### config.mk
export PLATFORM = ihp-sg13g2
export DESIGN_NAME = regfile_mp
export DESIGN_NICKNAME = d
export VERILOG_FILES = /design/src/rtl/regfile_pkg.sv /design/src/rtl/regfile_scoreboard.sv /design/src/rtl/regfile_mp.sv
export SDC_FILE = /design/constraint.sdc
export NUM_CORES = 1
export LEC_CHECK = 0
export ABC_AREA = 1
export BUFFER_PORTS_ARGS = -buffer_cell sg13g2_buf_2
export CORE_MARGIN = 22
export CORE_UTILIZATION = 40
export CTS_BUF_LIST = sg13g2_buf_8
export DETAILED_ROUTE_END_ITERATION = 16
export GPL_TIMING_DRIVEN = 0
export PLACE_DENSITY_LB_ADDON = 0.12
export SLEW_MARGIN = 20
export SYNTH_ARGS = -nofsm -noshare
export SYNTH_HDL_FRONTEND = slang
export SYNTH_SLANG_ARGS = --single-unit
### constraint.sdc
create_clock -name clk -period 1.66 [get_ports clk]
set_input_delay 0.249 -clock clk [delete_from_list [all_inputs] [get_ports clk]]
set_output_delay 0.249 -clock clk [all_outputs]
set_load 0.005 [all_outputs]
### src/rtl/regfile_pkg.sv
// Shared defaults and helpers for the multi-port register file.
package regfile_pkg;

  localparam int DEFAULT_DATA_W   = 8;
  localparam int DEFAULT_NUM_REGS = 8;
  localparam int DEFAULT_NUM_RD   = 2;

  // Default-shaped view of the packed read-data bus, one element per port.
  typedef logic [DEFAULT_NUM_RD-1:0][DEFAULT_DATA_W-1:0] rd_data_vec_t;

  function automatic logic addr_in_range(input int addr, input int num_regs);
    return (addr >= 0) && (addr < num_regs);
  endfunction

endpackage

### src/rtl/regfile_scoreboard.sv
// Per-register pending bits: set by producer issue, cleared by the matching write.
// Exposes the post-update vector so readers see this cycle's set/clear.
module regfile_scoreboard #(
  parameter  int NUM_REGS = 8,
  localparam int ADDR_W   = $clog2(NUM_REGS)
) (
  input  logic                clk,
  input  logic                reset,
  input  logic                set_en,
  input  logic [ADDR_W-1:0]   set_addr,
  input  logic                clr_en,
  input  logic [ADDR_W-1:0]   clr_addr,
  output logic [NUM_REGS-1:0] pending_next
);

  logic [NUM_REGS-1:0] pending;

  // Set is applied after clear so a same-cycle reissue keeps the bit high.
  always_comb begin
    pending_next = pending;
    if (clr_en) begin
      pending_next[clr_addr] = 1'b0;
    end
    if (set_en) begin
      pending_next[set_addr] = 1'b1;
    end
    pending_next[0] = 1'b0;
  end

  always_ff @(posedge clk) begin
    if (reset) begin
      pending <= '0;
    end else begin
      pending <= pending_next;
    end
  end

endmodule

### src/rtl/regfile_mp.sv
// Multi-read-port register file with hardwired-zero r0 and a pending-bit scoreboard.
// Define REGFILE_BYPASS_EN for write-first forwarding; default is read-first.
module regfile_mp
  import regfile_pkg::*;
#(
  parameter  int DATA_W   = DEFAULT_DATA_W,
  parameter  int NUM_REGS = DEFAULT_NUM_REGS,
  parameter  int NUM_RD   = DEFAULT_NUM_RD,
  localparam int ADDR_W   = $clog2(NUM_REGS)
) (
  input  logic                     clk,
  input  logic                     reset,
  input  logic [NUM_RD-1:0]        rd_en,
  input  logic [NUM_RD*ADDR_W-1:0] rd_addr,
  output logic [NUM_RD*DATA_W-1:0] rd_data,
  output logic [NUM_RD-1:0]        rd_busy,
  input  logic                     wr_en,
  input  logic [ADDR_W-1:0]        wr_addr,
  input  logic [DATA_W-1:0]        wr_data,
  input  logic                     sb_set,
  input  logic [ADDR_W-1:0]        sb_addr
);

  // Out-of-range addresses alias to r0, which has no storage.
  function automatic logic [ADDR_W-1:0] map_addr(input logic [ADDR_W-1:0] a);
    return addr_in_range(int'(a), NUM_REGS) ? a : '0;
  endfunction

  logic [DATA_W-1:0]               regs [1:NUM_REGS-1];
  logic [ADDR_W-1:0]               wr_idx;
  logic [ADDR_W-1:0]               sb_idx;
  logic                            wr_hit;
  logic                            sb_hit;
  logic [NUM_REGS-1:0]             pending_next;
  logic [NUM_RD-1:0][ADDR_W-1:0]   rd_idx;
  logic [NUM_RD-1:0][DATA_W-1:0]   rd_data_next;
  logic [NUM_RD-1:0]               rd_busy_next;

  assign wr_idx = map_addr(wr_addr);
  assign sb_idx = map_addr(sb_addr);
  assign wr_hit = wr_en && (wr_idx != '0);
  assign sb_hit = sb_set && (sb_idx != '0);

  regfile_scoreboard #(
    .NUM_REGS (NUM_REGS)
  ) u_scoreboard (
    .clk          (clk),
    .reset        (reset),
    .set_en       (sb_hit),
    .set_addr     (sb_idx),
    .clr_en       (wr_hit),
    .clr_addr     (wr_idx),
    .pending_next (pending_next)
  );

  always_ff @(posedge clk) begin
    for (int i = 1; i < NUM_REGS; i++) begin
      if (reset) begin
        regs[i] <= '0;
      end else if (wr_hit && (wr_idx == ADDR_W'(i))) begin
        regs[i] <= wr_data;
      end
    end
  end

  always_comb begin
    rd_idx       = '0;
    rd_data_next = '0;
    rd_busy_next = '0;
    for (int p = 0; p < NUM_RD; p++) begin
      rd_idx[p] = map_addr(rd_addr[p*ADDR_W +: ADDR_W]);
      for (int i = 1; i < NUM_REGS; i++) begin
        if (rd_idx[p] == ADDR_W'(i)) begin
          rd_data_next[p] = regs[i];
        end
      end
`ifdef REGFILE_BYPASS_EN
      if (wr_hit && (rd_idx[p] == wr_idx)) begin
        rd_data_next[p] = wr_data;
      end
`endif
      rd_busy_next[p] = pending_next[rd_idx[p]];
    end
  end

  always_ff @(posedge clk) begin
    if (reset) begin
      rd_data <= '0;
      rd_busy <= '0;
    end else begin
      for (int p = 0; p < NUM_RD; p++) begin
        if (rd_en[p]) begin
          rd_data[p*DATA_W +: DATA_W] <= rd_data_next[p];
          rd_busy[p]                  <= rd_busy_next[p];
        end
      end
    end
  end

endmodule

==> out/metrics.sh, run 1 <==
STATUS='finished, violations left'
VIOLATIONS='fanout limit'
PERIOD_SHARE=0.642
SYNTHTOLAYOUTAREAGROWTH_PCT=18.5
DPL.CELL_COUNT=649
SYNTH_AREA_UM2=7830
FIRST_ITER_VIOLATIONS=197
VIAS_PER_CELL=5.70
WORST_PATH_LARGEST_CELL_DELAY_PS=230
GLOBAL_ROUTE.USAGE.TOTAL=0.0753
CTS_BUFFERS=17
SYNTHXORXNORAREAFRAC=0
MUXSHAREOFSYNTHAREA=0
FINAL_NET_COUNT=694
FILLERINSTANCES=1175
ANTENNA_FOUND_INITIAL=0
POST_CTS_RESIZED=0
WORSTPATHBUFFERINVERTERCOUNT=4
GRT_MAX_DEGREE=17
GRT_PASS1_VIAS=4098
TOTAL_POWER_W=0.00432
POST-DP-HPWL_UM=14900
PWR_DENSITY_nW_PER_UM2=466
COMPLEX_GATE_FRACTION_OF_THE_SYNTHESIZED_AREA=0.185
HTREE_LEVELS=4
VDD_IR_DROP_MAX_mV=4.72
FLOORPLAN.IO_PINS=44
DRT.ANTENNA.VIOLATING_NETS=0
START_UTIL=0.412
CLOCK_PATH_BUFFERS=2
WORSTMARGINPINSLEW_PS=330
FINALHOLDVIOLATIONS=0
SYNTH_TOP_CELL_AREA_SHARE=0.507
DIE_WIDTH_UM=184
LIBRARY_CELL_CONTRIBUTING_THE_LARGEST_SINGLE_DELAY_ON_THE_CRITICAL_PATH='sg13g2_buf_1'
WORST_REL_SLEW_SLACK=0.868
WORST_SETUP_HOLD_PATH_CLK_SLEW_PS=30
SYN-MEAN-INSTANCE-AREA_UM2=14.9
GR-TOTAL-OVERFLOW=0
FIRST_PASS_GRT_WIRE_LENGTH_UM=27800
MAX_CAPACITANCE_VIOLATION_COUNT=0
DETAIL_ROUTE.WL_PER_CELL_UM=26.8
CRITPATHKIND='in -> reg'
CTS_TREE='built'
FANOUT_VIOLATIONS=1
SYNTHESIS.INSTANCES=526
LAYOUT_MIN_CYCLE_TIME_PS=1070
YOSYS-TOP-CELLS-AREA='sg13g2_dfrbpq_1, sg13g2_o21ai_1, sg13g2_nand2_1'
INSTANCES_NO_FILL=681
POSTSYNTHREGISTERBITS=81
CLOCK_SKEW_PS=7.29
TIMING.SETUP.TNS_PS=0
FLOORPLAN.DIE.HEIGHT_UM=184
PATH_DELAY_FAMILY='buffers and inverters'
TIMING.CRITICAL_PATH.FROM_TYPE='primary input'
SYNTH_COMB_AREA_LEADER='simple AND/OR/NAND/NOR gates'
SYNTH_TOP_AREA_CELL='sg13g2_dfrbpq_1'
CRITICAL_PATH.MOST_COMMON_CELL='sg13g2_buf_4'
POST_SYNTH_NUM_CELL_TYPES=30
ENDPOINT_KIND='register'
CTS.SINKS=81
SYNTH.MOST_COMMON_CELL='sg13g2_nand2_1'
SYNTH-MAIN-FF-CELL='sg13g2_dfrbpq_1'
GP_ROUTABILITY_CONGESTION=0.518
RSZ0062_AT_GRT='false'
N_TAP_CELL=0
DRT_PASS1_ITERATIONS=4
FINAL_CORE_UTILIZATION=0.488
POWER_LEAKAGE_nW=639
IO_BUFFER_COUNT=38
CORE.ROWCOUNT=36
CTS_ROOT_BUF='sg13g2_buf_8'
SETUP_VIOLATING_ENDPOINT_COUNT_IN_THE_FINAL_REPORT=0
SYNTH-SIMPLE-AREA-SHARE=0.232
DIE-AREA_UM2=33800
CTS_POST_SETUP_BUFFERS_INSERTED=0
YOSYS_WARNINGS=2
MULTI_INPUT_GATE_AREA_UM2=3270
POST_CTS_HOLD_BUFFER_COUNT=0
CRIT_FANOUT=8
DRCVIOLATIONCOUNT=0
SYNTH.YOSYS.SEQ_AREA_SHARE=0.507
TIMING.FINAL.MAX_SLEW_VIOLATIONS=0
AREA.SEQUENTIAL_UM2=3970
POSTROUTEWIRELENGTH_UM=18200
SYNTHTOPCELLSBYCOUNT='sg13g2_nand2_1, sg13g2_o21ai_1, sg13g2_dfrbpq_1, sg13g2_inv_1, sg13g2_nor2_1'
WORST_SKEW_PAIR.LATE_LATENCY_PS=230
CP.REQUIRED_PS=1750
ANTENNADIODECOUNT=0
CORE_BOX_AREA_UM2=19000
MAXCLOCKFREQUENCY_MHz=938
DRIVE_ABOVE_1_SHARE=0.201
COUNT_OF_VIAS_PLACED_BY_THE_DETAILED_ROUTER=3881
HOLD_PATH.CLASS='in -> reg'
WORST_EP_ARRIVAL_TIME_PS=1160
CRITICAL_PATH.CELL_CHAIN='buf_4, inv_2, buf_4, buf_1, nand2_2, o21ai_1'
[metrics by stage]
step	instance area [um^2]	setup WS (ps)	hold slack [ps]
2_1_floorplan	8410	737	268
3_3_place_gp	8750	482	279
3_5_place_dp	8790	329	287
4_1_cts	9270	576	188
5_1_grt	9270	496	173
6_report	9270	594	201
[worst reg2reg max path, delay by kind of cell, from the launching register on]
| family | cells | stage delay, ps |
|---|---|---|
| and+or+nand+nor | 3 | 270 |
| AOI/OAI and AO/OA | 2 | 150 |
| buffers and inverters | 1 | 60 |
| DFF | 1 | 180 |
[registers in the layout, summed over array words and instances, names as in the netlist]
name	flops
regs	56
rd_data	16
u_scoreboard.pending	7
rd_busy	2
[path summary, 6_finish.rpt]
kind / from / endpoint / slack (ps) / cells after the start
worst min register to register: regs[0][63]$_SDFFCE_PN0P_ / regs[0][63]$_SDFFCE_PN0P_ / 300 / 2
worst min-delay path: wr_data[5] / regs[0][13]$_SDFFCE_PN0P_ / 200 / 3
worst max-delay path: reset / regs[0][9]$_SDFFCE_PN0P_ / 590 / 6
worst max register to register: regs[0][36]$_SDFFCE_PN0P_ / rd_data[4]$_SDFFE_PP0P_ / 880 / 6
[placed cells by master, fill, tap and decap left out]
cell type	n
sg13g2_buf_8	18
sg13g2_a221oi_1	19
sg13g2_or2_1	2
sg13g2_nand2_1	99
sg13g2_inv_2	18
sg13g2_dfrbpq_1	81
sg13g2_a21oi_2	6
sg13g2_buf_4	3
sg13g2_nor4_1	4
sg13g2_nor2b_1	9
sg13g2_o21ai_1	82
sg13g2_buf_1	8
sg13g2_buf_2	42
sg13g2_a21oi_1	22
sg13g2_and4_1	1
sg13g2_inv_1	73
sg13g2_nor2_1	34
sg13g2_nor3_1	2
sg13g2_nand3_1	4
sg13g2_nand4_1	2
sg13g2_nor3_2	1
sg13g2_a21o_1	2
sg13g2_nand2b_1	2
sg13g2_nand2_2	23
sg13g2_and2_1	4
sg13g2_and3_1	2
sg13g2_a22oi_1	11
sg13g2_nor2_2	25
sg13g2_tiehi	81
sg13g2_inv_4	1
[layout make-up]
cell class | instances | share of cell area
inverters | 77 | 0.0493
repair buffers | 43 | 0.0411
flip-flops and latches | 81 | 0.428
plain buffers | 11 | 0.0135
multi-input cells | 356 | 0.353
clock inverters | 15 | 0.00881
tie cells | 81 | 0.0634
clock buffers | 17 | 0.0432
[kinds of logic (layout without fill, tap and decap cells)]
kind of cell | count (synthesis) | count (layout)
and+or+nand+nor | 214 | 214
DFF | 81 | 81
buffers and inverters | 88 | 163
AOI/OAI and AO/OA | 142 | 142
other | 1 | 81
[power breakdown]
| part | switching [W] | internal [W] | total, W |
|---|---|---|---|
| Clock | 0.000548 | 0.000773 | 0.00132 |
| Sequential | 0.0000237 | 0.00271 | 0.00273 |
| Combinational | 0.000189 | 0.0000814 | 0.000271 |
| Total | 0.000762 | 0.00356 | 0.00432 |
[routing by layer]
layer,GRT usage,vias up,wire length (um),share of wire
Metal1,-,2017,-,-
Metal2,0.172,1734,8630,0.47
Metal3,0.132,125,8880,0.49
Metal4,0.00187,5,687,0.038
Metal5,0,-,32,0.0018
No activity file was read; power rests on OpenSTA's default activity.
==> inputs of run 2 (changes only) <==
- clock period: 1.66 -> 1 ns (I/O delays scaled with it)
==> run 2 against run 1 <==
  * Largest cell class unchanged
  * Critical path type unchanged
  * Critical path depth increased by 1
  * The flow still finishes with violations (fanout limit)
  * Clock-buffer cell count unchanged
  * Worst setup slack got worse by 500 ps
  * First-iteration DRC count increased by 6.6%
==> out/metrics.sh, run 2 (synthesis gave the netlist of run 1 again) <==
TOTAL_POWER_W=0.00719  # +66%
FILLERINSTANCES=1172  # -0.26%
DETAIL_ROUTE.WL_PER_CELL_UM=26.7  # -0.16%
LARGEST_REGISTERS='regs x56, rd_data x16, u_scoreboard.pending x7'
LAYOUT.CELLS.MOST_COMMON_LIST='sg13g2_nand2_1, sg13g2_o21ai_1, sg13g2_dfrbpq_1, sg13g2_tiehi, sg13g2_inv_1'
DETAILED_PLACE.AREA_UM2=8790  # unchanged
GLOBAL_ROUTE.USAGE.TOTAL=0.0753  # unchanged
POWER_LEAKAGE_nW=635  # -0.53%
LARGEST-REGISTER='regs'
WL_METAL2_UM=8740  # +1.4%
DIE_WIDTH_UM=184  # unchanged
COUNT_OF_VIAS_PLACED_BY_THE_DETAILED_ROUTER=3911  # +0.77%
HOLD_PATH.CLASS='in -> reg'
CRITPATHKIND='in -> reg'
SETUP_VIOLATING_ENDPOINT_COUNT_IN_THE_FINAL_REPORT=0  # unchanged
CORE_BOX_AREA_UM2=19000  # unchanged
DRCVIOLATIONCOUNT=0  # unchanged
FLOORPLAN.IO_PINS=44  # unchanged
POSTROUTEWIRELENGTH_UM=18300  # +0.58%
TIMING.REG2REG.WORST_PATH_DEPTH=3  # -3
SYNTHTOLAYOUTAREAGROWTH_PCT=19.3
WORST_SKEW_PAIR.LATE_LATENCY_PS=230  # about the same
MAXCLOCKFREQUENCY_MHz=1100
VIAS_PER_CELL=5.70  # about the same
WORST_EP_ARRIVAL_TIME_PS=1010  # -150 ps
START_UTIL=0.412  # unchanged
LAYOUT_MIN_CYCLE_TIME_PS=909
VDD_IR_DROP_MAX_mV=7.84  # +66%
ANTENNADIODECOUNT=0  # unchanged
TIMING.CRITICAL_PATH.FROM_TYPE='primary input'
FIRST_PASS_GRT_WIRE_LENGTH_UM=27800  # unchanged
ROUTE.METAL3.WL_UM=8910  # +0.33%
FANOUT_VIOLATIONS=1  # unchanged
CRIT_FANOUT=8  # unchanged
FIRST_ITER_VIOLATIONS=210  # +6.6%
DRT_PASS1_ITERATIONS=4  # unchanged
LARGEST_REG_FLOPS=56  # unchanged
POST_CTS_HOLD_BUFFER_COUNT=0  # unchanged
DRIVE_ABOVE_1_SHARE=0.207  # +0.00582
POST-DP-HPWL_UM=14900  # unchanged
GRT_MAX_DEGREE=17  # unchanged
N_TAP_CELL=0  # unchanged
TIMING.FINAL.MAX_SLEW_VIOLATIONS=0  # unchanged
CP.REQUIRED_PS=1100  # -650 ps
STATUS='finished, violations left'
VIOLATIONS='fanout limit'
MAX_CAPACITANCE_VIOLATION_COUNT=0  # unchanged
ENDPOINT_KIND='register'
FINAL.HOLD.WORST_SLACK_PS=104  # -97.5 ps
FINAL_NET_COUNT=699  # +0.72%
DIE-AREA_UM2=33800  # unchanged
CTS_BUFFERS=17  # unchanged
CORE.ROWCOUNT=36  # unchanged
TIMING.SETUP.TNS_PS=0  # unchanged
POST_CTS_RESIZED=0  # unchanged
POST_LAYOUT_INST_AREA_UM2=9340  # +0.72%
MIN_DELAY_PATH_DEPTH=3  # unchanged
WORST_REL_SLEW_SLACK=0.866  # -0.00220
MOST_COMMON_CELL_AFTER_LAYOUT_FILL_AND_TAPS_ASIDE='sg13g2_nand2_1'
DRT.ANTENNA.VIOLATING_NETS=0  # unchanged
CLOCK_PATH_BUFFERS=2  # unchanged
WORST_SETUP_HOLD_PATH_CLK_SLEW_PS=30  # about the same
CTS.SINKS=81  # unchanged
CLOCK_SKEW_PS=6.85  # -0.435 ps
DPL.CELL_COUNT=649  # unchanged
RSZ0062_AT_GRT='false'
CTS_ROOT_BUF='sg13g2_buf_8'
PWR_DENSITY_nW_PER_UM2=770  # +65%
ANTENNA_FOUND_INITIAL=0  # unchanged
PERIOD_SHARE=0.909
FINALHOLDVIOLATIONS=0  # unchanged
CTS_TREE='built'
FLOORPLAN.DIE.HEIGHT_UM=184  # unchanged
WORSTMARGINPINSLEW_PS=336  # +5.53 ps
GR-TOTAL-OVERFLOW=0  # unchanged
GP_ROUTABILITY_CONGESTION=0.518  # unchanged
IO_BUFFER_COUNT=38  # unchanged
METAL4WIRELENGTH_UM=641  # -6.7%
GRT_PASS1_VIAS=4098  # unchanged
INSTANCES_NO_FILL=686  # +0.73%
HTREE_LEVELS=4  # unchanged
[run 2: cell count changes in the layout (fill, tap and decap cells not counted), sizes merged]
cell	change
buf	+5
[run 2: power breakdown]
group	internal (W)	switching, W
Sequential	0.00450	0.0000396
Clock	0.00128	0.000920
Combinational	0.000140	0.000316
[run 2: metrics by stage]
step | worst slack [ps] | utilization
floorplan | 176 | -
global placement | -78.9 | 0.460
detailed placement | -232 | 0.462
CTS | 15.2 | 0.488
global route | 34.7 | 0.491
finish | 90.6 | 0.491
[run 2: layout make-up]
type,count,area [um^2],share of cell area
Multi-Input combinational cell,356,3270,0.350
Timing Repair Buffer,48,448,0.0480
Buffer,11,125,0.0134
Clock inverter,15,81.6,0.00874
Tie cell,81,588,0.0629
Inverter,77,457,0.0490
Clock buffer,17,401,0.0429
Sequential cell,81,3970,0.425
[run 2: repair_timing]
item | in CTS | in global routing
endpoints found under the setup margin | 0 | 28
hold endpoints to repair | 0 | 0
setup buffers | 0 | 5
[run 2: worst max-delay path: stages]
cell	delay, ps
sg13g2_buf_4	90
sg13g2_inv_2	100
sg13g2_buf_4	140
sg13g2_buf_1	240
sg13g2_nand2_2	100
sg13g2_buf_4	110
sg13g2_o21ai_1	90
[run 2: final timing paths]
| check | from | end | slack [ps] |
|---|---|---|---|
| worst max-delay path | reset | regs[0][12]$_SDFFCE_PN0P_ | 90 |
| worst min-delay path | wr_data[5] | regs[0][13]$_SDFFCE_PN0P_ | 100 |
| worst max register to register | regs[0][61]$_SDFFCE_PN0P_ | rd_data[13]$_SDFFE_PP0P_ | 220 |
| worst min register to register | regs[0][25]$_SDFFCE_PN0P_ | regs[0][25]$_SDFFCE_PN0P_ | 300 |
[run 2: metal layers]
| metal | track usage | part of all wire |
|---|---|---|
| Metal5 | 0 | 0.0018 |
| Metal3 | 0.132 | 0.49 |
| Metal4 | 0.00187 | 0.035 |
| Metal2 | 0.172 | 0.48 |
==> inputs of run 3 (changes only) <==
- CORE_ASPECT_RATIO: not set -> 0.6
- CORE_MARGIN: 22 -> 25
- CORE_UTILIZATION: 40 -> 59
==> run 3 against run 2 <==
  * The run still ends with fanout limit unresolved
  * Combinational power increased by 2%
  * Worst hold slack got worse by 8.7 ps
  * Cell count decreased by 0.58%
  * Largest power group unchanged
  * Critical path depth unchanged
  * Clock-buffer cell count unchanged
  * Routed wire length decreased by 0.33%
==> out/metrics.sh, run 3 (synthesis gave the netlist of run 1 again) <==
WORST_EP_ARRIVAL_TIME_PS=1020  # about the same
LARGEST_REGISTERS='regs x56, rd_data x16, u_scoreboard.pending x7'
RSZ0062_AT_GRT='false'
DRT_PASS1_ITERATIONS=5  # +1
FIRST_ITER_VIOLATIONS=343  # +63%
SYNTHTOLAYOUTAREAGROWTH_PCT=18.8
CLOCK_PATH_BUFFERS=2  # unchanged
COUNT_OF_VIAS_PLACED_BY_THE_DETAILED_ROUTER=4063  # +3.9%
DRCVIOLATIONCOUNT=0  # unchanged
N_TAP_CELL=0  # unchanged
LARGEST_REG_FLOPS=56  # unchanged
GRT_PASS1_VIAS=4109  # +0.27%
DIE-AREA_UM2=27700  # -18%
POSTROUTEWIRELENGTH_UM=18300  # -0.33%
POST_LAYOUT_INST_AREA_UM2=9300  # -0.45%
WORST_REL_SLEW_SLACK=0.878  # +0.0121
CTS.SINKS=81  # unchanged
CRIT_FANOUT=8  # unchanged
VDD_IR_DROP_MAX_mV=10.4  # +32%
DETAIL_ROUTE.WL_PER_CELL_UM=26.8  # +0.26%
IO_BUFFER_COUNT=38  # unchanged
FINAL_NET_COUNT=695  # -0.57%
DETAILED_PLACE.AREA_UM2=8790  # unchanged
STATUS='finished, violations left'
FINAL_CORE_UTILIZATION=0.723  # +0.232
GLOBAL_ROUTE.USAGE.TOTAL=0.0906  # +0.0152
FLOORPLAN.DIE.HEIGHT_UM=139  # -24%
POWER_LEAKAGE_nW=266  # -58%
TIMING.CRITICAL_PATH.FROM_TYPE='primary input'
MAX_CAPACITANCE_VIOLATION_COUNT=0  # unchanged
WORSTMARGINPINSLEW_PS=305  # -30.4 ps
DRT.ANTENNA.VIOLATING_NETS=0  # unchanged
SETUP_VIOLATING_ENDPOINT_COUNT_IN_THE_FINAL_REPORT=0  # unchanged
START_UTIL=0.609  # +0.197
GRT_MAX_DEGREE=17  # unchanged
MOST_COMMON_CELL_AFTER_LAYOUT_FILL_AND_TAPS_ASIDE='sg13g2_nand2_1'
TIMING.SETUP.TNS_PS=0  # unchanged
WORST_SKEW_PAIR.LATE_LATENCY_PS=230  # about the same
ANTENNADIODECOUNT=0  # unchanged
LAYOUT_MIN_CYCLE_TIME_PS=940  # +30.7 ps
DPL.CELL_COUNT=649  # unchanged
CTS_BUFFERS=17  # unchanged
GR-TOTAL-OVERFLOW=0  # unchanged
POST_CTS_HOLD_BUFFER_COUNT=0  # unchanged
POST-DP-HPWL_UM=14700  # -1.2%
CRITPATHKIND='in -> reg'
DIE_WIDTH_UM=199  # +8.1%
PWR_DENSITY_nW_PER_UM2=772  # +0.25%
VIAS_PER_CELL=5.96  # +4.5%
FINALHOLDVIOLATIONS=0  # unchanged
HTREE_LEVELS=4  # unchanged
FANOUT_VIOLATIONS=1  # unchanged
MAXCLOCKFREQUENCY_MHz=1060  # -3.3%
LAYOUT.CELLS.MOST_COMMON_LIST='sg13g2_nand2_1, sg13g2_o21ai_1, sg13g2_dfrbpq_1, sg13g2_tiehi, sg13g2_inv_1'
FILLERINSTANCES=628  # -46%
CTS_ROOT_BUF='sg13g2_buf_8'
VIOLATIONS='fanout limit'
ANTENNA_FOUND_INITIAL=0  # unchanged
FIRST_PASS_GRT_WIRE_LENGTH_UM=27600  # -0.70%
ENDPOINT_KIND='register'
DRIVE_ABOVE_1_SHARE=0.204  # -0.00318
CORE.ROWCOUNT=23  # -36%
CLOCK_SKEW_PS=3.35  # -3.50 ps
PERIOD_SHARE=0.940  # +0.0307
INSTANCES_NO_FILL=682  # -0.58%
AREA.SEQUENTIAL_UM2=3970  # unchanged
WORST_SETUP_HOLD_PATH_CLK_SLEW_PS=30  # about the same
FLOORPLAN.IO_PINS=44  # unchanged
GP_ROUTABILITY_CONGESTION=0.524  # +1.3%
MULTI_INPUT_GATE_AREA_UM2=3270  # unchanged
CORE_BOX_AREA_UM2=12900  # -32%
HOLD_PATH.CLASS='in -> reg'
TOTAL_POWER_W=0.00718  # -0.20%
CTS_TREE='built'
CP.REQUIRED_PS=1080  # -20 ps
LARGEST-REGISTER='regs'
TIMING.FINAL.MAX_SLEW_VIOLATIONS=0  # unchanged
## run 3: layout make-up
type	instances	share of cell area
buffer	11	0.0135
clock buffer	17	0.0431
clock inverter	15	0.00878
inverter	77	0.0492
multi-input combinational	356	0.352
sequential	81	0.427
tie	81	0.0632
timing repair buffer	44	0.0437
## run 3: power breakdown
| part | internal, W | total, W | switching, W |
|---|---|---|---|
| Clock | 0.00128 | 0.00218 | 0.000896 |
| Combinational | 0.000140 | 0.000463 | 0.000323 |
| Sequential | 0.00450 | 0.00454 | 0.0000420 |
| Total | 0.00592 | 0.00718 | 0.00126 |
## run 3: critical path, stage by stage
cell,delay [ps]
sg13g2_buf_2,70
sg13g2_inv_4,30
sg13g2_nor2_2,80
sg13g2_nand3_1,250
sg13g2_nor2_2,280
sg13g2_nand2_1,100
sg13g2_o21ai_1,60
## run 3: what timing repair did
action | in CTS | in global routing
endpoints found under the setup margin | 3 | 29
gates resized for setup | 0 | 1
setup buffers | 1 | 0
pin swaps | 1 | 1
## run 3: through the flow
step           hold WS, ps  setup WS [ps]
4_1_cts               80.2           39.4
3_5_place_dp           284           -246
2_1_floorplan          249            176
5_1_grt               92.2           9.77
3_3_place_gp           279           -112
6_report              94.9           59.9
## run 3: metal layers
| layer | wire (um) | global-route usage | vias to the layer above |
|---|---|---|---|
| Metal2 | 7350 | 0.184 | 1806 |
| Metal5 | 190 | 0 | - |
| Metal3 | 9790 | 0.177 | 213 |
| Metal4 | 936 | 0.000802 | 21 |
| Metal1 | - | - | 2023 |
## run 3: path summary, 6_finish.rpt
check | startpoint | end | slack (ps) | cells after the start
max | wr_en | regs[0][34]$_SDFFCE_PN0P_ | 60 | 7
min | wr_data[5] | regs[0][13]$_SDFFCE_PN0P_ | 90 | 3
max reg2reg | u_scoreboard.pending[6]$_SDFF_PP0_ | rd_busy[1]$_SDFFE_PP0P_ | 200 | 8
min reg2reg | regs[0][23]$_SDFFCE_PN0P_ | regs[0][23]$_SDFFCE_PN0P_ | 290 | 2
